File: src/rtl/mult_unit.sv
// Iterative radix-2 shift-add multiplier with HI/LO result registers.
// Handles signed (MULT) and unsigned (MULTU) multiplies and accepts MTHI/MTLO writes.
module mult_unit #(
  parameter int WIDTH = 32
) (
  input  logic             clk,
  input  logic             reset,
  input  logic             start_mult,
  input  logic             mult_sign,
  input  logic [WIDTH-1:0] src_a,
  input  logic [WIDTH-1:0] src_b,
  input  logic             hi_we,
  input  logic             lo_we,
  input  logic [WIDTH-1:0] wdata,
  output logic [WIDTH-1:0] hi,
  output logic [WIDTH-1:0] lo,
  output logic             busy,
  output logic             done
);

  localparam int CW = (WIDTH > 1) ? $clog2(WIDTH) : 1;
  localparam logic [CW-1:0] LAST_BIT = CW'(WIDTH - 1);
  localparam logic [2*WIDTH-1:0] ONE_2W = {{(2*WIDTH-1){1'b0}}, 1'b1};
  localparam logic [WIDTH-1:0] ONE_W = {{(WIDTH-1){1'b0}}, 1'b1};

  typedef enum logic [1:0] {
    S_IDLE = 2'd0,
    S_RUN  = 2'd1,
    S_FIN  = 2'd2
  } state_t;

  state_t state;
  state_t state_next;

  logic [2*WIDTH-1:0] acc;
  logic [2*WIDTH-1:0] mcand;
  logic [WIDTH-1:0]   mplier;
  logic [CW-1:0]      count;
  logic               neg;

  logic [WIDTH-1:0]   abs_a;
  logic [WIDTH-1:0]   abs_b;
  logic               neg_next;
  logic [2*WIDTH-1:0] product;

  // Handshake: start_mult is taken only while busy=0 (IDLE); a start seen while
  // busy is dropped. Completion is signalled by a one-cycle done pulse that
  // coincides with the new hi/lo values; there is no back-pressure on done.

  // Magnitudes are treated as unsigned so |0x80..0| stays representable.
  always_comb begin
    abs_a    = (mult_sign && src_a[WIDTH-1]) ? (~src_a + ONE_W) : src_a;
    abs_b    = (mult_sign && src_b[WIDTH-1]) ? (~src_b + ONE_W) : src_b;
    neg_next = mult_sign & (src_a[WIDTH-1] ^ src_b[WIDTH-1]);
    product  = neg ? (~acc + ONE_2W) : acc;
  end

  always_comb begin
    state_next = state;
    case (state)
      S_IDLE: if (start_mult) state_next = S_RUN;
      S_RUN:  if (count == LAST_BIT) state_next = S_FIN;
      S_FIN:  state_next = S_IDLE;
      default: state_next = S_IDLE;
    endcase
  end

  always_ff @(posedge clk) begin
    if (reset) begin
      state  <= S_IDLE;
      acc    <= '0;
      mcand  <= '0;
      mplier <= '0;
      count  <= '0;
      neg    <= 1'b0;
      done   <= 1'b0;
    end else begin
      state <= state_next;
      done  <= 1'b0;
      case (state)
        S_IDLE: begin
          if (start_mult) begin
            mcand  <= {{WIDTH{1'b0}}, abs_a};
            mplier <= abs_b;
            neg    <= neg_next;
            acc    <= '0;
            count  <= '0;
          end
        end
        S_RUN: begin
          // Shift-register form: multiplicand moves left as multiplier bits retire.
          if (mplier[0]) acc <= acc + mcand;
          mcand  <= mcand << 1;
          mplier <= mplier >> 1;
          count  <= count + 1'b1;
        end
        S_FIN: begin
          done <= 1'b1;
        end
        default: ;
      endcase
    end
  end

  // A product landing at FIN outranks a same-edge MTHI/MTLO write.
  always_ff @(posedge clk) begin
    if (reset) begin
      hi <= '0;
      lo <= '0;
    end else begin
      if (state == S_FIN)  hi <= product[2*WIDTH-1:WIDTH];
      else if (hi_we)      hi <= wdata;
      if (state == S_FIN)  lo <= product[WIDTH-1:0];
      else if (lo_we)      lo <= wdata;
    end
  end

  assign busy = (state != S_IDLE);

endmodule

File: config.mk
export PLATFORM = ihp-sg13g2
export DESIGN_NAME = mult_unit
export DESIGN_NICKNAME = d
export VERILOG_FILES = /design/src/rtl/mult_unit.sv
export SDC_FILE = /design/constraint.sdc
export NUM_CORES = 1
export LEC_CHECK = 0
export BUFFER_PORTS_ARGS = -buffer_cell sg13g2_buf_2
export CAP_MARGIN = 30
export CORE_MARGIN = 20
export CORE_UTILIZATION = 51
export CTS_CLUSTER_SIZE = 4
export DETAILED_ROUTE_END_ITERATION = 8
export PLACE_DENSITY = 0.7
export SKIP_CTS_REPAIR_TIMING = 1
export SLEW_MARGIN = 40
export SYNTH_ARGS = -nofsm -noshare
export SYNTH_HDL_FRONTEND = slang
export SYNTH_SLANG_ARGS = --single-unit
File: constraint.sdc
create_clock -name clk -period 4.6 [get_ports clk]
set_input_delay 0.46 -clock clk [delete_from_list [all_inputs] [get_ports clk]]
set_output_delay 0.46 -clock clk [all_outputs]
set_load 0.02 [all_outputs]
File: ihp-sg13g2_excerpts/config.mk
# Some lines of ihp-sg13g2/config.mk
# A value set with ?= is a default, which the design's own settings replace.
export DONT_USE_CELLS += \
sg13g2_lgcp_1 \
sg13g2_sighold \
sg13g2_slgcp_1 \
sg13g2_dfrbp_2
export IO_PLACER_V ?= Metal2
export IO_PLACER_H ?= Metal3
export MIN_ROUTING_LAYER    ?= Metal2
export MAX_ROUTING_LAYER    ?= Metal5
File: ihp-sg13g2_excerpts/tech.lef
# Some lines of ihp-sg13g2/lef/sg13g2_tech.lef
LAYER Metal1
  TYPE ROUTING ;
  DIRECTION HORIZONTAL ;
  PITCH 0.42 ;
  WIDTH 0.16 ;
END Metal1
LAYER Metal2
  TYPE ROUTING ;
  DIRECTION VERTICAL ;
  PITCH 0.48 ;
  WIDTH 0.20 ;
END Metal2
LAYER Metal3
  TYPE ROUTING ;
  DIRECTION HORIZONTAL ;
  PITCH 0.42 ;
  WIDTH 0.20 ;
END Metal3
LAYER Metal4
  TYPE ROUTING ;
  DIRECTION VERTICAL ;
  PITCH 0.48 ;
  WIDTH 0.20 ;
END Metal4
LAYER Metal5
  TYPE ROUTING ;
  DIRECTION HORIZONTAL ;
  PITCH 0.42 ;
  WIDTH 0.20 ;
END Metal5
# Some lines of ihp-sg13g2/lef/sg13g2_stdcell.lef
SITE CoreSite
  CLASS CORE ;
  SIZE 0.48 BY 3.78 ;
END CoreSite
File: ihp-sg13g2_excerpts/setRC.tcl
# Some lines of ihp-sg13g2/setRC.tcl
# Resistance in kohm and capacitance in pF, per um of wire. Final timing uses extracted values instead.
set_layer_rc -layer Metal2 -resistance 2.53519E-03 -capacitance 1.69121E-04
set_layer_rc -layer Metal3 -resistance 1.54329E-03 -capacitance 1.82832E-04
set_layer_rc -layer Metal4 -resistance 6.31424E-04 -capacitance 1.66454E-04
set_layer_rc -layer Metal5 -resistance 6.84051E-04 -capacitance 8.57431E-05
set_wire_rc -signal -resistance 2.07259E-03 -capacitance 1.73072E-04
set_wire_rc -clock -resistance 2.48603E-03 -capacitance 1.44812E-04
File: ihp-sg13g2_excerpts/cells.lib
/* Excerpt of the cell library that the flow read, with its values unchanged. It holds, for a
   selection of cell families, the type with the most total area after synthesis of the first run.
   It also covers part of the worst setup path after synthesis of the first run. Delay tables are
   given for some arcs of that path, cut to the rows and columns near its slews and loads. Where
   several tables fit an arc's edges, the slowest sets its delay; tables that set no delay on this
   path are left out. The other tables are samples, cut to their first index points. Everything else
   is left out. */
/* ihp-sg13g2/lib/sg13g2_stdcell_typ_1p20V_25C.lib */
library (sg13g2_stdcell_typ_1p20V_25C) {
  delay_model : table_lookup;
  capacitive_load_unit (1,pf);
  leakage_power_unit : "1pW";
  time_unit : "1ns";
  voltage_unit : "1V";
  input_threshold_pct_fall : 50;
  input_threshold_pct_rise : 50;
  nom_temperature : 25;
  nom_voltage : 1.2;
  output_threshold_pct_fall : 50;
  output_threshold_pct_rise : 50;
  slew_lower_threshold_pct_fall : 20;
  slew_lower_threshold_pct_rise : 20;
  slew_upper_threshold_pct_fall : 80;
  slew_upper_threshold_pct_rise : 80;
  operating_conditions (sg13g2_stdcell_typ_1p20V_25C) {
    process : 1;
    temperature : 25;
    voltage : 1.2;
  }
  lu_table_template (TIMING_DELAY_7x7ds1) {
    variable_1 : input_net_transition;
    variable_2 : total_output_net_capacitance;
  }
  power_lut_template (passive_POWER_7x1ds1) {
    variable_1 : input_transition_time;
  }
  cell (sg13g2_a221oi_1) {
    area : 14.5152;
    pin (Y) {
      direction : "output";
      function : "!((A1*A2)+(B1*B2)+C1)";
      max_capacitance : 0.3;
      timing () {
        related_pin : "B2";
        timing_sense : negative_unate;
        timing_type : combinational;
        when : "(A1 * !A2 * B1 * !C1)";
        cell_rise (TIMING_DELAY_7x7ds1) {
          index_1 ("0.0186, 0.0966, 0.174");
          index_2 ("0.001, 0.0234");
          values ( \
            "0.107336, 0.3069", \
            "0.136267, 0.33759", \
            "0.157489, 0.364341" \
          );
        }
      }
    }
    pin (A1) {
      direction : "input";
      capacitance : 0.00296655;
      rise_capacitance : 0.00294125;
      fall_capacitance : 0.00299185;
    }
    pin (A2) {
      direction : "input";
      capacitance : 0.00300247;
      rise_capacitance : 0.00305076;
      fall_capacitance : 0.00295419;
    }
    pin (B1) {
      direction : "input";
      capacitance : 0.00292453;
      rise_capacitance : 0.00291621;
      fall_capacitance : 0.00293285;
    }
    pin (B2) {
      direction : "input";
      capacitance : 0.00302059;
      rise_capacitance : 0.00308525;
      fall_capacitance : 0.00295594;
    }
    pin (C1) {
      direction : "input";
      capacitance : 0.0028559;
      rise_capacitance : 0.00293337;
      fall_capacitance : 0.00277843;
    }
  }
  cell (sg13g2_and3_1) {
    area : 12.7008;
    pin (X) {
      direction : "output";
      function : "(A*B*C)";
      max_capacitance : 0.3;
      timing () {
        related_pin : "B";
        timing_sense : positive_unate;
        timing_type : combinational;
        cell_rise (TIMING_DELAY_7x7ds1) {
          index_1 ("0.0186, 0.0966, 0.174, 0.3294");
          index_2 ("0.001, 0.0234");
          values ( \
            "0.0991048, 0.174572", \
            "0.129781, 0.205969", \
            "0.152556, 0.230409", \
            "0.186527, 0.267492" \
          );
        }
      }
    }
    pin (A) {
      direction : "input";
      capacitance : 0.00253572;
      rise_capacitance : 0.0025286;
      fall_capacitance : 0.00254283;
    }
    pin (B) {
      direction : "input";
      capacitance : 0.00251441;
      rise_capacitance : 0.00255653;
      fall_capacitance : 0.00247229;
    }
    pin (C) {
      direction : "input";
      capacitance : 0.00252248;
      rise_capacitance : 0.00257661;
      fall_capacitance : 0.00246835;
    }
  }
  cell (sg13g2_buf_1) {
    area : 7.2576;
    cell_leakage_power : 110.317;
    pin (X) {
      direction : "output";
      function : "A";
      max_capacitance : 0.3;
    }
    pin (A) {
      direction : "input";
      capacitance : 0.00226339;
      rise_capacitance : 0.00229273;
      fall_capacitance : 0.00223405;
    }
  }
  cell (sg13g2_buf_2) {
    area : 9.072;
    pin (X) {
      direction : "output";
      function : "A";
      max_capacitance : 0.6;
      timing () {
        related_pin : "A";
        timing_sense : positive_unate;
        timing_type : combinational;
        cell_fall (TIMING_DELAY_7x7ds1) {
          index_1 ("0.0186, 0.0966");
          index_2 ("0.001, 0.0468");
          values ( \
            "0.0610477, 0.122568", \
            "0.0973287, 0.160149" \
          );
        }
      }
    }
    pin (A) {
      direction : "input";
      capacitance : 0.00261926;
      rise_capacitance : 0.002663;
      fall_capacitance : 0.00257552;
    }
  }
  cell (sg13g2_dfrbpq_1) {
    area : 48.9888;
    cell_leakage_power : 510.516;
    pin (Q) {
      direction : "output";
      function : "IQ";
      max_capacitance : 0.3;
    }
    pin (CLK) {
      direction : "input";
      capacitance : 0.00276968;
      rise_capacitance : 0.00296935;
      fall_capacitance : 0.00253673;
      internal_power () {
        rise_power (passive_POWER_7x1ds1) {
          index_1 ("0.0186, 0.0966");
          values ( \
            "0.0110468, 0.0106605" \
          );
        }
      }
    }
    pin (D) {
      direction : "input";
      capacitance : 0.00141962;
      rise_capacitance : 0.00140953;
      fall_capacitance : 0.00142972;
    }
    pin (RESET_B) {
      direction : "input";
      capacitance : 0.00508666;
      rise_capacitance : 0.00509659;
      fall_capacitance : 0.00507838;
    }
    ff (IQ,IQN) {
      clear : "RESET_B'";
      clocked_on : "CLK";
      next_state : "D";
    }
  }
  cell (sg13g2_nand2_1) {
    area : 7.2576;
    cell_leakage_power : 81.2456;
    pin (Y) {
      direction : "output";
      function : "!(A*B)";
      max_capacitance : 0.3;
      timing () {
        related_pin : "B";
        timing_sense : negative_unate;
        timing_type : combinational;
        cell_fall (TIMING_DELAY_7x7ds1) {
          index_1 ("0.0966, 0.174, 0.3294");
          index_2 ("0.001, 0.0234, 0.039");
          values ( \
            "0.0596944, 0.16506, 0.229528", \
            "0.0739712, 0.196359, 0.264002", \
            "0.0923331, 0.247586, 0.323694" \
          );
        }
      }
    }
    pin (A) {
      direction : "input";
      capacitance : 0.00288593;
      rise_capacitance : 0.00292764;
      fall_capacitance : 0.00284422;
    }
    pin (B) {
      direction : "input";
      capacitance : 0.00297812;
      rise_capacitance : 0.00309603;
      fall_capacitance : 0.0028602;
    }
  }
  cell (sg13g2_nor4_2) {
    area : 21.7728;
    pin (Y) {
      direction : "output";
      function : "!(A+B+C+D)";
      max_capacitance : 0.6;
      timing () {
        related_pin : "C";
        timing_sense : negative_unate;
        timing_type : combinational;
        cell_rise (TIMING_DELAY_7x7ds1) {
          index_1 ("0.0186, 0.0966");
          index_2 ("0.001, 0.0468");
          values ( \
            "0.0914896, 0.366506", \
            "0.115165, 0.392629" \
          );
        }
      }
    }
    pin (A) {
      direction : "input";
      capacitance : 0.00575888;
      rise_capacitance : 0.00569235;
      fall_capacitance : 0.0058254;
    }
    pin (B) {
      direction : "input";
      capacitance : 0.00571716;
      rise_capacitance : 0.00569981;
      fall_capacitance : 0.0057345;
    }
    pin (C) {
      direction : "input";
      capacitance : 0.00567206;
      rise_capacitance : 0.00570015;
      fall_capacitance : 0.00564397;
    }
    pin (D) {
      direction : "input";
      capacitance : 0.00553397;
      rise_capacitance : 0.00571868;
      fall_capacitance : 0.00534926;
    }
  }
  cell (sg13g2_o21ai_1) {
    area : 9.072;
    cell_leakage_power : 126.64;
    pin (Y) {
      direction : "output";
      function : "!((A1+A2)*B1)";
      max_capacitance : 0.3;
    }
    pin (A1) {
      direction : "input";
      capacitance : 0.00337155;
      rise_capacitance : 0.00346418;
      fall_capacitance : 0.00327892;
    }
    pin (A2) {
      direction : "input";
      capacitance : 0.0033406;
      rise_capacitance : 0.00352754;
      fall_capacitance : 0.00315366;
    }
    pin (B1) {
      direction : "input";
      capacitance : 0.00320963;
      rise_capacitance : 0.00329962;
      fall_capacitance : 0.00311964;
    }
  }
  cell (sg13g2_or3_1) {
    area : 12.7008;
    pin (X) {
      direction : "output";
      function : "(A+B+C)";
      max_capacitance : 0.3;
      timing () {
        related_pin : "C";
        timing_sense : positive_unate;
        timing_type : combinational;
        cell_fall (TIMING_DELAY_7x7ds1) {
          index_1 ("0.0186, 0.0966");
          index_2 ("0.001, 0.0234");
          values ( \
            "0.11264, 0.18736", \
            "0.141305, 0.216676" \
          );
        }
      }
    }
    pin (A) {
      direction : "input";
      capacitance : 0.00259423;
      rise_capacitance : 0.00260481;
      fall_capacitance : 0.00258366;
    }
    pin (B) {
      direction : "input";
      capacitance : 0.00252763;
      rise_capacitance : 0.00256438;
      fall_capacitance : 0.00249088;
    }
    pin (C) {
      direction : "input";
      capacitance : 0.00240308;
      rise_capacitance : 0.00249939;
      fall_capacitance : 0.00230678;
    }
  }
}
Word level (Yosys, flattened, before mapping)
Index checks and enable logic that the tools add are counted.
{"block": "totals", "register_bits": 233, "latchBits": 0, "ramBits": 0, "mem_bits_ro": 0, "out_inout_bits": 66, "word_cells": 56, "memories": 0}
{"block": "op_classes", "n_addsub": 5, "n_mul": 0, "div_mod_pow": 0, "n_lt_le_gt_ge": 0, "eq_ne": 6, "n_shift": 0, "n_mux": 20, "bitwise": 5, "n_reduce_logical": 11}
{"op": "two-way mux 64 bit", "n": 4}
{"op": "case mux 64 bit (2 select lines)", "n": 2}
{"op": "two-way mux 32 bit", "n": 7}
{"op": "adder 32 x 1 -> 32 bit (second input constant)", "n": 2}
{"op": "adder 64 x 1 -> 64 bit (second input constant)", "n": 1}
{"op": "adder 64 bit", "n": 1}
{"op": "inverter 32 bit", "n": 2}
{"op": "inverter 64 bit", "n": 1}
{"op": "case mux 32 bit (2 select lines)", "n": 1}
{"op": "case mux 5 bit (2 select lines)", "n": 1}
{"op": "nonzero test 2 bit", "n": 4}
{"op": "!= test 2 bit (second input constant)", "n": 3}
{"op": "AND reduction 2 bit", "n": 3}
{"op": "adder 5 x 1 -> 5 bit (second input constant)", "n": 1}
{"op": "equality test 5 bit (second input constant)", "n": 1}
{"op": "two-way mux 5 bit", "n": 1}
{"op": "two-way mux 2 bit", "n": 2}
{"op": "case mux 2 bit (2 select lines)", "n": 1}
{"op": "AND reduction 3 bit", "n": 1}
{"op": "equality test 2 x 1 -> 1 bit (second input constant)", "n": 1}
{"op": "equality test 2 bit (second input constant)", "n": 1}
{"op": "logical AND 1 bit", "n": 2}
{"op": "zero test 2 bit", "n": 1}
{"op": "bitwise AND 1 bit", "n": 1}
{"op": "other kinds (2)", "n": 2}

Logic depth before layout (Yosys ltp)
Gate-level depths: netlist of the first run.
{"block": "depth", "depth_word": 5, "ltp_mapped": 20, "mapped_depth_nobuf": 14}

Worst setup path after synthesis of the first run
OpenSTA, ideal clock, no wires.
{"block": "synth_path", "kind": "input to register", "startpoint": "input port src_a[0]", "endpoint": "register mcand[31]", "arrival_ns": 2.665, "required_time_ns": 4.462, "setup_slack_ns": 1.797, "stages": 18, "n_path_buf": 4, "cell_sequence": "or4_1 > buf_1 > nor4_2 > nand3b_1 > buf_2 > nor4_2 > and3_1 > nand2b_1 > or4_1 > buf_1 > or3_1 > buf_1 > or4_1 > nor4_1 > nand2_1 > o21ai_1 > nand3_1 > a221oi_1"}
{"block": "synth_between", "elab_chain_len": 5}
{"item": "start, declared", "line_no": "10", "text": "input logic [WIDTH-1:0] src_a,"}
{"item": "inverter 32 bit", "line_no": "52", "text": "abs_a = (mult_sign && src_a[WIDTH-1]) ? (~src_a + ONE_W) : src_a;"}
{"item": "adder 32 x 1 -> 32 bit", "line_no": "52"}
{"item": "two-way mux 32 bit", "line_no": "52"}
{"item": "two-way mux 64 bit", "line_no": "82", "text": "if (start_mult) begin"}
{"item": "case mux 64 bit (2 select lines)", "line_no": "80", "text": "case (state)"}
{"item": "end signal, assigned", "line_no": "83", "text": "mcand <= {{WIDTH{1'b0}}, abs_a};"}
{"item": "end signal, assigned", "line_no": "93", "text": "mcand <= mcand << 1;"}
{"item": "end, declared", "line_no": "36", "text": "logic [2*WIDTH-1:0] mcand;"}
Every way passes these cells. The select of a mux whose other input is x is not followed.
A chain may end at the register's enable or synchronous reset.

Final worst setup path of the first run
{"block": "layout_path", "startpoint": "register acc[0]", "endpoint": "register hi[19]"}
{"block": "layout_between", "elab_chain_len": 4}
{"item": "start, declared", "line_no": "35", "text": "logic [2*WIDTH-1:0] acc;"}
{"item": "start signal, assigned", "line_no": "92", "text": "if (mplier[0]) acc <= acc + mcand;"}
{"item": "inverter 64 bit", "line_no": "55", "text": "product = neg ? (~acc + ONE_2W) : acc;"}
{"item": "adder 64 x 1 -> 64 bit", "line_no": "55"}
{"item": "two-way mux 64 bit", "line_no": "55"}
{"item": "two-way mux 32 bit", "line_no": "111", "text": "if (state == S_FIN) hi <= product[2*WIDTH-1:WIDTH];"}
{"item": "end signal, assigned", "line_no": "111"}
{"item": "end signal, assigned", "line_no": "112", "text": "else if (hi_we) hi <= wdata;"}
{"item": "end, declared", "line_no": "15", "text": "output logic [WIDTH-1:0] hi,"}
Every way passes these cells.

Cells and area after synthesis of the first run, for the excerpt's cell types
{"lib_cell": "dfrbpq_1", "n": 233, "total_area_um2": 11414.4}
{"lib_cell": "o21ai_1", "n": 250, "total_area_um2": 2268.0}
{"lib_cell": "buf_1", "n": 276, "total_area_um2": 2003.1}
{"lib_cell": "nand2_1", "n": 264, "total_area_um2": 1916.0}
{"lib_cell": "a221oi_1", "n": 57, "total_area_um2": 827.4}
{"lib_cell": "or3_1", "n": 25, "total_area_um2": 317.5}
{"lib_cell": "buf_2", "n": 20, "total_area_um2": 181.4}
{"lib_cell": "nor4_2", "n": 8, "total_area_um2": 174.2}
{"lib_cell": "and3_1", "n": 9, "total_area_um2": 114.3}
{"lib_cell": "other types (26)", "n": 1279, "total_area_um2": 12776.9}
{"lib_cell": "all cells", "n": 2421, "total_area_um2": 31993.2}

Slew, load and delay along the worst setup path after synthesis of the first run
OpenSTA, ideal clock, no wires.
{"block": "synth_launch", "kind": "input to register", "input_arrival_ns": 0.4600}
{"lib_cell": "or4_1", "pins": "A to X", "edge_in_out": "fall to fall", "in_slew_ns": 0.0000, "fanout": 1, "load_pF": 0.0022, "arc_delay_ns": 0.1849}
{"lib_cell": "buf_1", "pins": "A to X", "edge_in_out": "fall to fall", "in_slew_ns": 0.0396, "fanout": 3, "load_pF": 0.0113, "arc_delay_ns": 0.0872}
{"lib_cell": "nor4_2", "pins": "C to Y", "edge_in_out": "fall to rise", "in_slew_ns": 0.0450, "fanout": 3, "load_pF": 0.0092, "arc_delay_ns": 0.1491}
{"lib_cell": "nand3b_1", "pins": "B to Y", "edge_in_out": "rise to fall", "in_slew_ns": 0.1405, "fanout": 1, "load_pF": 0.0026, "arc_delay_ns": 0.1014}
{"lib_cell": "buf_2", "pins": "A to X", "edge_in_out": "fall to fall", "in_slew_ns": 0.0629, "fanout": 4, "load_pF": 0.0142, "arc_delay_ns": 0.0995}
{"lib_cell": "nor4_2", "pins": "D to Y", "edge_in_out": "fall to rise", "in_slew_ns": 0.0360, "fanout": 4, "load_pF": 0.0116, "arc_delay_ns": 0.1323}
{"lib_cell": "and3_1", "pins": "B to X", "edge_in_out": "rise to rise", "in_slew_ns": 0.1590, "fanout": 2, "load_pF": 0.0062, "arc_delay_ns": 0.1660}
{"lib_cell": "nand2b_1", "pins": "B to Y", "edge_in_out": "rise to fall", "in_slew_ns": 0.0466, "fanout": 4, "load_pF": 0.0111, "arc_delay_ns": 0.0908}
{"lib_cell": "or4_1", "pins": "D to X", "edge_in_out": "fall to fall", "in_slew_ns": 0.0789, "fanout": 1, "load_pF": 0.0022, "arc_delay_ns": 0.1655}
{"lib_cell": "buf_1", "pins": "A to X", "edge_in_out": "fall to fall", "in_slew_ns": 0.0397, "fanout": 3, "load_pF": 0.0083, "arc_delay_ns": 0.0797}
{"lib_cell": "or3_1", "pins": "C to X", "edge_in_out": "fall to fall", "in_slew_ns": 0.0362, "fanout": 1, "load_pF": 0.0022, "arc_delay_ns": 0.1232}
{"lib_cell": "buf_1", "pins": "A to X", "edge_in_out": "fall to fall", "in_slew_ns": 0.0321, "fanout": 4, "load_pF": 0.0111, "arc_delay_ns": 0.0834}
{"lib_cell": "or4_1", "pins": "D to X", "edge_in_out": "fall to fall", "in_slew_ns": 0.0441, "fanout": 2, "load_pF": 0.0059, "arc_delay_ns": 0.1682}
{"lib_cell": "nor4_1", "pins": "D to Y", "edge_in_out": "fall to rise", "in_slew_ns": 0.0513, "fanout": 3, "load_pF": 0.0092, "arc_delay_ns": 0.1804}
{"lib_cell": "nand2_1", "pins": "B to Y", "edge_in_out": "rise to fall", "in_slew_ns": 0.2152, "fanout": 1, "load_pF": 0.0032, "arc_delay_ns": 0.0914}
{"lib_cell": "o21ai_1", "pins": "A2 to Y", "edge_in_out": "fall to rise", "in_slew_ns": 0.0544, "fanout": 1, "load_pF": 0.0031, "arc_delay_ns": 0.0870}
{"lib_cell": "nand3_1", "pins": "C to Y", "edge_in_out": "rise to fall", "in_slew_ns": 0.0724, "fanout": 1, "load_pF": 0.0030, "arc_delay_ns": 0.0871}
{"lib_cell": "a221oi_1", "pins": "B2 to Y", "edge_in_out": "fall to rise", "in_slew_ns": 0.0627, "fanout": 1, "load_pF": 0.0014, "arc_delay_ns": 0.1274}
{"block": "synth_path_end", "arrival_ns": 2.6645, "required_time_ns": 4.4616, "setup_slack_ns": 1.7971}

==> metrics, run 1 <==
status=complete, but fails checks; violated checks=fanout limit; total CTS buffers=76; HPWL after DPL=55,300 µm; register area=0.0114 mm²; synth warn=1; largest net degree at the start of global routing=17; Die H=290 µm; P per Cell Area=approximately 180 mW/mm²; CP arrival=3.28 ns; Seq/Total Area, Yosys=35.7%; WL per Instance=25.0 µm; Initial Util=between 50% and 60%; Mapped Cells=2,421; layer with the highest usage=Metal2; vias in the first global route=16,500; unrepaired setup endpoints after global routing=false; Max-slew headroom=76.1%; area of the multi-input gates=0.0174 mm²; Peak supply drop=between 4 and 5 mV; fraction of layout cells with a size suffix above 1=9.36%; DR iter-0 viols=about 1,100; gr usage total=10.5%; Pleak=1710 nW; fin util=61.6%; global-route wire length before repair=108,000 µm; largest fanout on the critical path=7; synthesized flop and latch total=around 230; Tightest Hold Check Type=in -> reg; Final TNS setup=0 ns; Post-Syn Area=0.0320 mm²; Worst-path clk slew=0.02 ns; max cap viols=0; die area=0.0844 mm²; count of final hold-check violations=0; chip width=290 µm; Placer Congestion=0.565; Setup Crit Path Kind=reg -> reg; fin area=0.0379 mm²; GRT overflow=0; Tmin final=a little over 3 ns; Metal4 Use GR=0.0864%; vias per cell=~6.1; actual slew at the worst max-slew pin=roughly 0.6 ns; Metal3 GRT Util=18.0%; Slew Viols, Final=0; main flop type after synthesis=dfrbpq_1; DP Area=0.0342 mm²; final setup violation count=0; Power Total=0.00687 W; Rows=65; Yosys cell types=35; clock root buffer=buf_8; CP Capture Type=flip-flop; TritonCTS clock tree=done; Worst setup SP type=flip-flop; Metal2 Use GR=24.5%; clock skew=0.0131 ns; Area Overhead vs Synth=18.4%; Vias=17,000; CTS H-tree lvls=4; Clock Latency Late Sink=~0.39 ns; syn avg cell area=13.2 µm²; max-fanout violation count=1; Critical Path RT=4.86 ns; Ant. Diodes=0; Longest Clk Path Bufs=3; num ports=roughly 170; antenna viol nets, final=0; most common cell after layout, fill and taps aside=nand2_1; initial antenna violation count=0; num tapcells=0; I/O Buffers=about 170; Core ar.=0.0614 mm²; drt pass-1 iters=4; most frequent cells in the layout=nand2_1 (264), o21ai_1 (250), dfrbpq_1 (233), tiehi (233), nor2_1 (226); Final #Nets=roughly 2,900; Final Cycle Share=65.7%; Hold Slack=0.279 ns; CTS Sinks=233; Max Fclk=between 300 and 400 MHz; final WL=around 70,000 µm; filler cell count=3,260; post-route DRC violation count=0
[final timing paths]
| path | to | from | slack, ns | depth (start not counted) |
|---|---|---|---|---|
| setup / recovery | hi[19]$_SDFFE_PP0P_ | acc[0]$_SDFFE_PP0P_ | 1.58 | 14 |
| hold / removal | lo[22]$_SDFFE_PP0P_ | wdata[22] | 0.28 | 3 |
| setup reg to reg | hi[19]$_SDFFE_PP0P_ | acc[0]$_SDFFE_PP0P_ | 1.58 | 14 |
| hold reg to reg | mplier[31]$_SDFFE_PP0P_ | mplier[31]$_SDFFE_PP0P_ | 0.29 | 2 |
[sequential cells by signal (all words and copies together) (netlist names)]
register / flops
done: 1
neg: 1
lo: 32
state: 2
mcand: 64
count: 5
acc: 64
mplier: 32
hi: 32
[worst max-delay path: stages (launching register included)]
cell and delay, ns:
dfrbpq_1 0.24, or4_1 0.29, nor4_2 0.21, and4_1 0.26, and4_1 0.23, nand4_1 0.21, nand3b_1 0.26, nor4_2 0.19
nand3_1 0.19, nor2_2 0.17, nand2_2 0.09, or3_1 0.19, o21ai_1 0.12, xor2_1 0.18, o21ai_1 0.08
[report_power, final]
part,total (W),switching [W],internal [W]
clock,0.00343,0.000892,0.00253
sequential,0.00292,0.0000582,0.00286
combinational,0.000527,0.000326,0.000201
total,0.00687,0.00128,0.00560
[cell type report]
cell class	instances	area share (%)
clock buffers	81	9.64
clock inverters	2	0.0335
inverters	147	2.11
multi-input cells	1736	46.0
flip-flops and latches	233	30.1
tie cells	233	4.46
repair buffers	355	7.60
[kinds of logic after synthesis]
group,synth area share (%)
AOI/OAI and AO/OA,18.9
xor gates and xnor gates,9.12
buffers and inverters,9.83
DFF,35.7
muxes,2.21
other,0.0227
and+or+nand+nor,24.3
[Yosys cell counts, types with 46 or more instances]
cell type,n,area share (%)
nor2_1,226,5.1
a21oi_1,153,4.3
and2_1,46,1.3
or2_1,47,1.3
buf_1,276,6.3
nand3_1,58,1.6
inv_1,147,2.5
a221oi_1,57,2.6
nand2b_1,54,1.5
dfrbpq_1,233,36
a22oi_1,98,3.3
o21ai_1,250,7.1
nor3_1,53,1.5
xor2_1,75,3.4
xnor2_1,126,5.7
nand2_1,264,6.0
[layer usage]
| layer | routed length, µm | up-vias |
|---|---|---|
| Metal5 | 60 | - |
| Metal4 | 2800 | 10 |
| Metal3 | 32900 | 531 |
| Metal2 | 33800 | 7628 |
| Metal1 | - | 8792 |
[per-stage QoR]
stage / instances / setup WS [ns]
3_3_place_gp: 2704 / 1.62
2_1_floorplan: 2653 / 1.80
3_5_place_dp: 2704 / 1.50
6_report: 2787 / 1.58
5_1_grt: 2787 / 1.35
4_1_cts: 2787 / 1.57
Note: power is estimated with default switching activity, not from simulation.
==> run 2: changes to the inputs <==
--- a/config.mk
+++ b/config.mk
@@ -5,6 +5,7 @@
 export SDC_FILE = /design/constraint.sdc
 export NUM_CORES = 1
 export LEC_CHECK = 0
+export ABC_AREA = 1
 export BUFFER_PORTS_ARGS = -buffer_cell sg13g2_buf_2
 export CAP_MARGIN = 30
 export CORE_MARGIN = 20
==> constraint.sdc (replaced) <==
create_clock -name clk -period 2.79 [get_ports clk]
set_input_delay 0.279 -clock clk [delete_from_list [all_inputs] [get_ports clk]]
set_output_delay 0.279 -clock clk [all_outputs]
set_load 0.02 [all_outputs]
==> metrics, run 2 <==
clock root buffer=buf_8 (unchanged); main flop type after synthesis=dfrbpq_1 (unchanged); unrepaired setup endpoints after global routing=true (was false); Combinational Power Share=11.8% (was 7.7%); Net Sw Frac=20.6% (was 18.6%); Vias=17,600 (was 17,000); TritonCTS clock tree=done (unchanged); Final #Nets=3,173 (was 2,884); Max-slew headroom=85.9% (was 76.1%); count of final hold-check violations=0 (unchanged); Ant. Diodes=0 (unchanged); Slew Viols, Final=0 (unchanged); Pleak=1340 nW (was 1710 nW); WL per Instance=23.2 µm (was 25.0 µm); largest net degree at the start of global routing=17 (unchanged); Worst-path clk slew=0.02 ns (about the same); Post-Syn Area=0.0293 mm² (was 0.0320 mm²); GRT overflow=0 (unchanged); Placer Congestion=0.516 (was 0.565); P per Cell Area=310 mW/mm² (was 181 mW/mm²); num tapcells=0 (unchanged); fraction of layout cells with a size suffix above 1=14.0% (was 9.36%); share of the synthesized area in the top cell type=38.9% (was 35.7%); Mapped Cells=2,374 (was 2,421); Max Fclk=286 MHz (was 331 MHz); final setup violation count=48 (was 0); Seq/Total Area, Yosys=38.9% (was 35.7%); most common library cells after synthesis=nand2_1 (457), a21oi_1 (289), nor2_1 (280) (was buf_1 (276), nand2_1 (264), o21ai_1 (250)); wire length on Metal2=37,200 µm (was 33,800 µm); global-route wire length before repair=107,000 µm (was 108,000 µm); final WL=71,400 µm (was 69,600 µm); post-route DRC violation count=0 (unchanged); HPWL after DPL=55,800 µm (was 55,300 µm); Yosys cell types=32 (was 35); clock skew=0.00826 ns (was 0.0131 ns); RR Startpoint=acc[0]$_SDFFE_PP0P_ (unchanged); actual slew at the worst max-slew pin=0.355 ns (was 0.599 ns); max cap viols=0 (unchanged); Die H=280 µm (was 290 µm); Synth area leader=dfrbpq_1 (unchanged); die area=0.0783 mm² (was 0.0844 mm²); Psw=0.00246 W (was 0.00128 W); vias per cell=5.71 (was 6.09); ranking of synthesized cells by area=dfrbpq_1 (39%), nand2_1 (11%), a21oi_1 (8.9%) (was dfrbpq_1 (36%), o21ai_1 (7.1%), buf_1 (6.3%)); Power Total=0.0119 W (was 0.00687 W); largest fanout on the critical path=2 (was 7); Core ar.=0.0561 mm² (was 0.0614 mm²); Area Overhead vs Synth=31.2% (was 18.4%); Clk pwr share=47.3% (was 49.8%); crit-path most repeated cell=buf_1; Critical Path RT=3.05 ns (was 4.86 ns); initial antenna violation count=0 (unchanged); Clock Latency Late Sink=0.39 ns (about the same); CP Capture Type=flip-flop (unchanged); Tightest Hold Check Type=in -> reg (unchanged); Hold Path Origin=reset (was wdata[22]); vias in the first global route=16,800 (was 16,500); fin util=68.5% (was 61.6%); max-fanout violation count=1 (unchanged); crit path from=acc[0]$_SDFFE_PP0P_ (unchanged); status=complete, but fails checks (unchanged); Tmin final=3.50 ns (was 3.02 ns); chip width=280 µm (was 290 µm); CTS H-tree lvls=4 (unchanged); drt pass-1 iters=5 (was 4); Initial Util=52.2% (was 52.1%); slowest cell on the critical path=dfrbpq_2 (was or4_1); most frequent cells in the layout=nand2_1 (397), buf_1 (373), a21oi_1 (275) (was nand2_1 (264), o21ai_1 (250), dfrbpq_1 (233), tiehi (233), nor2_1 (226)); synthesized flop and latch total=233 (unchanged); Routed Metal3 length=30,600 µm (was 32,900 µm); Top Registers=acc x64, mcand x64 (unchanged); Metal4 WL=3630 µm (was 2800 µm); setup ws final=-0.711 ns (was 1.58 ns); total CTS buffers=76 (unchanged); Pint=0.00948 W (was 0.00560 W); I/O Buffers=167 (unchanged); Rows=62 (was 65); Setup Crit Path Kind=reg -> reg (unchanged); count leader, synth=nand2_1 (was buf_1); Final Cycle Share=126% (was 65.7%); num ports=168 (unchanged); Peak supply drop=13.3 mV (was 4.60 mV); violated checks=fanout limit, setup timing (was fanout limit); synth warn=1 (unchanged); Critical Path Max Stage Delay=0.19 ns (was 0.29 ns); most common cell after layout, fill and taps aside=nand2_1 (unchanged); CTS Sinks=233 (unchanged); Hold Slack=0.0903 ns (was 0.279 ns); CP arrival=3.77 ns (was 3.28 ns); Longest Clk Path Bufs=3 (unchanged); antenna viol nets, final=0 (unchanged); DR iter-0 viols=991 (was 1,054); sequential share of power=40.9% (was 42.5%); gr usage total=11.4% (was 10.5%); Worst setup SP type=flip-flop (unchanged); syn avg cell area=12.4 µm² (was 13.2 µm²)
-- run 2: cell types whose count changed after synthesis, moves of 49 or more --
cell	delta
nand2_1	+193
a21oi_1	+136
nand3_1	+55
inv_1	+72
xor2_1	-60
a221oi_1	-49
nor2_1	+54
buf_1	-117
xnor2_1	-66
-- run 2: final timing paths --
path	slack [ns]	depth (start not counted)	to
min reg2reg	0.29	2	count[3]$_SDFFE_PP0P_
min	0.09	2	mcand[32]$_SDFFE_PP0P_
max reg2reg	-0.71	44	lo[16]$_SDFFE_PP0P_
max	-0.71	44	lo[16]$_SDFFE_PP0P_
-- run 2: final cells by class --
| cell class | instances | area (µm²) |
|---|---|---|
| fill | 2874 | 17700 |
| multi-input combinational | 1748 | 15800 |
| sequential | 233 | 11400 |
| timing repair buffer | 555 | 4540 |
| clock buffer | 81 | 3650 |
| tie | 233 | 1690 |
| inverter | 224 | 1320 |
| clock inverter | 2 | 12.7 |
-- run 2: power groups by stage --
stage                     Clock (W)  Sequential (W)  Combinational [W]
after floorplan                   0         0.00490           0.000804
final                       0.00565         0.00488            0.00141
after CTS                   0.00568         0.00488            0.00129
after global placement            0         0.00491            0.00124
after detailed placement          0         0.00491            0.00127
after global routing        0.00584         0.00490            0.00155
-- run 2: cells by family after synthesis --
logic type	share of synthesized area, %
buffers and inverters	8.49
other	0.0248
and+or+nand+nor	28.6
AOI/OAI and AO/OA	20.2
DFF	38.9
xor gates and xnor gates	3.71
-- run 2: critical path, delay by kind of cell, from the launching register on --
family | cells | cell delay [ns]
buf+inv | 28 | 1.90
simple gates | 14 | 1.14
flops | 1 | 0.19
compound gates | 2 | 0.14
-- run 2: layer usage --
metal / part of all wire [%] / track usage (%) / vias up
Metal1: - / - / 9114
Metal2: 52 / 28.0 / 7846
Metal3: 43 / 18.1 / 611
Metal4: 5.1 / 0.286 / 2
Metal5: 0.0014 / 0 / -
-- run 2: per-stage QoR --
step	TNS [ns]	area (µm²)	setup slack (ns)	cells
2_1_floorplan	-8.22	31100	-0.520	2606
3_3_place_gp	-11.14	33700	-0.403	2930
3_5_place_dp	-16.85	33700	-0.515	2930
4_1_cts	-13.88	37400	-0.534	3013
5_1_grt	-31.20	38500	-0.952	3076
6_report	-15.26	38500	-0.711	3076
==> run 3: changes to the inputs <==
--- a/config.mk
+++ b/config.mk
@@ -14,6 +14,7 @@
 export DETAILED_ROUTE_END_ITERATION = 8
 export PLACE_DENSITY = 0.7
 export SKIP_CTS_REPAIR_TIMING = 1
+export SKIP_LAST_GASP = 1
 export SLEW_MARGIN = 40
 export SYNTH_ARGS = -nofsm -noshare
 export SYNTH_HDL_FRONTEND = slang
==> metrics, run 3 (synthesized netlist as in run 2, its figures left out) <==
Combinational Power Share=11.8% (about the same); most common cell after layout, fill and taps aside=nand2_1 (unchanged); slowest cell on the critical path=dfrbpq_2 (unchanged); clock root buffer=buf_8 (unchanged); Core ar.=0.0561 mm² (unchanged); violated checks=fanout limit, setup timing (unchanged); status=complete, but fails checks (unchanged); Psw=0.00246 W (about the same); dpl cells=2,930 (unchanged); largest net degree at the start of global routing=17 (unchanged); Peak supply drop=13.3 mV (about the same); P per Cell Area=310 mW/mm² (about the same); area of the multi-input gates=0.0158 mm² (about the same); num ports=168 (unchanged); hold path depth=2 (unchanged); Vias=17,600 (about the same); Ant. Diodes=0 (unchanged); antenna viol nets, final=0 (unchanged); Slew Viols, Final=0 (unchanged); Initial Util=52.2% (unchanged); max cap viols=0 (unchanged); Final #Nets=3,173 (unchanged); setup ws final=-0.694 ns (was -0.711 ns); final setup violation count=47 (was 48); Max Fclk=287 MHz (was 286 MHz); Die H=280 µm (unchanged); Hold EP=mcand[32]$_SDFFE_PP0P_ (unchanged); clock skew=0.00810 ns (was 0.00826 ns); actual slew at the worst max-slew pin=0.363 ns (was 0.355 ns); Worst-path clk slew=0.02 ns (about the same); Reg2Reg Setup Slack=-0.69 ns (was -0.71 ns); Hold Path Origin=reset (unchanged); total CTS buffers=76 (unchanged); GRT overflow=0 (unchanged); Place WS=-0.515 ns (unchanged); chip width=280 µm (unchanged); Net Sw Frac=20.6% (about the same); sequential share of power=40.9% (about the same); final WL=71,400 µm (about the same); filler cell count=2,871 (was 2,874); global-route wire length before repair=107,000 µm (unchanged); non-filler cells, final=3,076 (unchanged); gr usage total=11.4% (unchanged); post-route DRC violation count=0 (unchanged); Pint=0.00948 W (about the same); CTS Sinks=233 (unchanged); initial antenna violation count=0 (unchanged); TritonCTS clock tree=done (unchanged); Clk pwr share=47.4% (was 47.3%); num tapcells=0 (unchanged); count of final hold-check violations=0 (unchanged); fraction of layout cells with a size suffix above 1=13.9% (was 14.0%); register area=0.0114 mm² (unchanged); I/O Buffers=167 (unchanged); Area Overhead vs Synth=31.2% (about the same); Critical Path RT=3.06 ns (was 3.05 ns); Max-slew headroom=85.5% (was 85.9%); FF-to-FF End=lo[16]$_SDFFE_PP0P_ (unchanged); Setup Crit Path Kind=reg -> reg (unchanged); Final Cycle Share=125% (was 126%); Top Registers=acc x64, mcand x64 (unchanged); unrepaired setup endpoints after global routing=true (unchanged); Worst setup SP type=flip-flop (unchanged); crit-path most repeated cell=buf_1 (unchanged); drt pass-1 iters=5 (unchanged); Pleak=1340 nW (about the same); vias per cell=5.72 (was 5.71); largest fanout on the critical path=2 (unchanged); Longest Clk Path Bufs=3 (unchanged); Tmin final=3.48 ns (was 3.50 ns); vias in the first global route=16,800 (unchanged); CP arrival=3.75 ns (was 3.77 ns); die area=0.0783 mm² (unchanged); Rows=62 (unchanged); CP Capture Type=flip-flop (unchanged); WL per Instance=23.2 µm (about the same); Critical Path Max Stage Delay=0.19 ns (about the same); Clock Latency Late Sink=0.39 ns (about the same); most frequent cells in the layout=nand2_1 (399), buf_1 (373), a21oi_1 (276) (was nand2_1 (397), buf_1 (373), a21oi_1 (275)); fin util=68.5% (about the same); Placer Congestion=0.516 (unchanged); HPWL after DPL=55,800 µm (unchanged); max-fanout violation count=1 (unchanged); DR iter-0 viols=1,086 (was 991); Tightest Hold Check Type=in -> reg (unchanged); r2r worst-path depth=44 (unchanged); RR Startpoint=acc[0]$_SDFFE_PP0P_ (unchanged); CTS H-tree lvls=4 (unchanged)
## run 3: critical path, delay by kind of cell, from the launching register on
family | cells | cell delay [ns]
compound gates | 2 | 0.14
buf+inv | 28 | 1.89
simple gates | 14 | 1.15
flops | 1 | 0.19
## run 3: routing by layer
layer / vias up / routed length (µm) / track usage [%] / share of wire (%)
Metal5: - / 2 / 0 / 0.0028
Metal4: 4 / 3760 / 0.286 / 5.3
Metal3: 598 / 30700 / 18.1 / 43
Metal2: 7873 / 36900 / 28.0 / 52
Metal1: 9108 / - / - / -
## run 3: through the flow
stage / total power, W / area, µm² / hold WS (ns) / TNS, ns
6_report: 0.0119 / 38500 / 0.0884 / -14.38
5_1_grt: 0.0123 / 38500 / 0.0721 / -31.22
4_1_cts: 0.0118 / 37400 / 0.0650 / -13.88
3_5_place_dp: 0.00619 / 33700 / 0.290 / -16.85
3_3_place_gp: 0.00615 / 33700 / 0.277 / -11.14
2_1_floorplan: 0.00571 / 31100 / 0.264 / -8.22
## run 3: how the worst max path moves through the flow
stage                              startpoint                endpoint  slack, ns
final                     acc[0]$_SDFFE_PP0P_     lo[16]$_SDFFE_PP0P_      -0.69
after CTS                 acc[0]$_SDFFE_PP0P_     hi[31]$_SDFFE_PP0P_      -0.53
after detailed placement  acc[0]$_SDFFE_PP0P_     hi[31]$_SDFFE_PP0P_      -0.52
after floorplan           acc[0]$_SDFFE_PP0P_     hi[29]$_SDFFE_PP0P_      -0.52
after global routing      acc[0]$_SDFFE_PP0P_     hi[30]$_SDFFE_PP0P_      -0.95
after global placement               src_a[0]  mcand[30]$_SDFFE_PP0P_      -0.40
## run 3: cell type report
type	count	area share, %
multi-input cells	1748	41.2
flip-flops and latches	233	29.7
repair buffers	555	11.8
clock buffers	81	9.50
tie cells	233	4.40
inverters	224	3.42
clock inverters	2	0.0330
## run 3: power groups by stage
stage	Combinational (W)	Clock [W]	Sequential, W
2_1_floorplan	0.000804	0	0.00490
3_3_place_gp	0.00124	0	0.00491
3_5_place_dp	0.00127	0	0.00491
4_1_cts	0.00129	0.00568	0.00488
5_1_grt	0.00155	0.00584	0.00490
6_report	0.00140	0.00566	0.00488
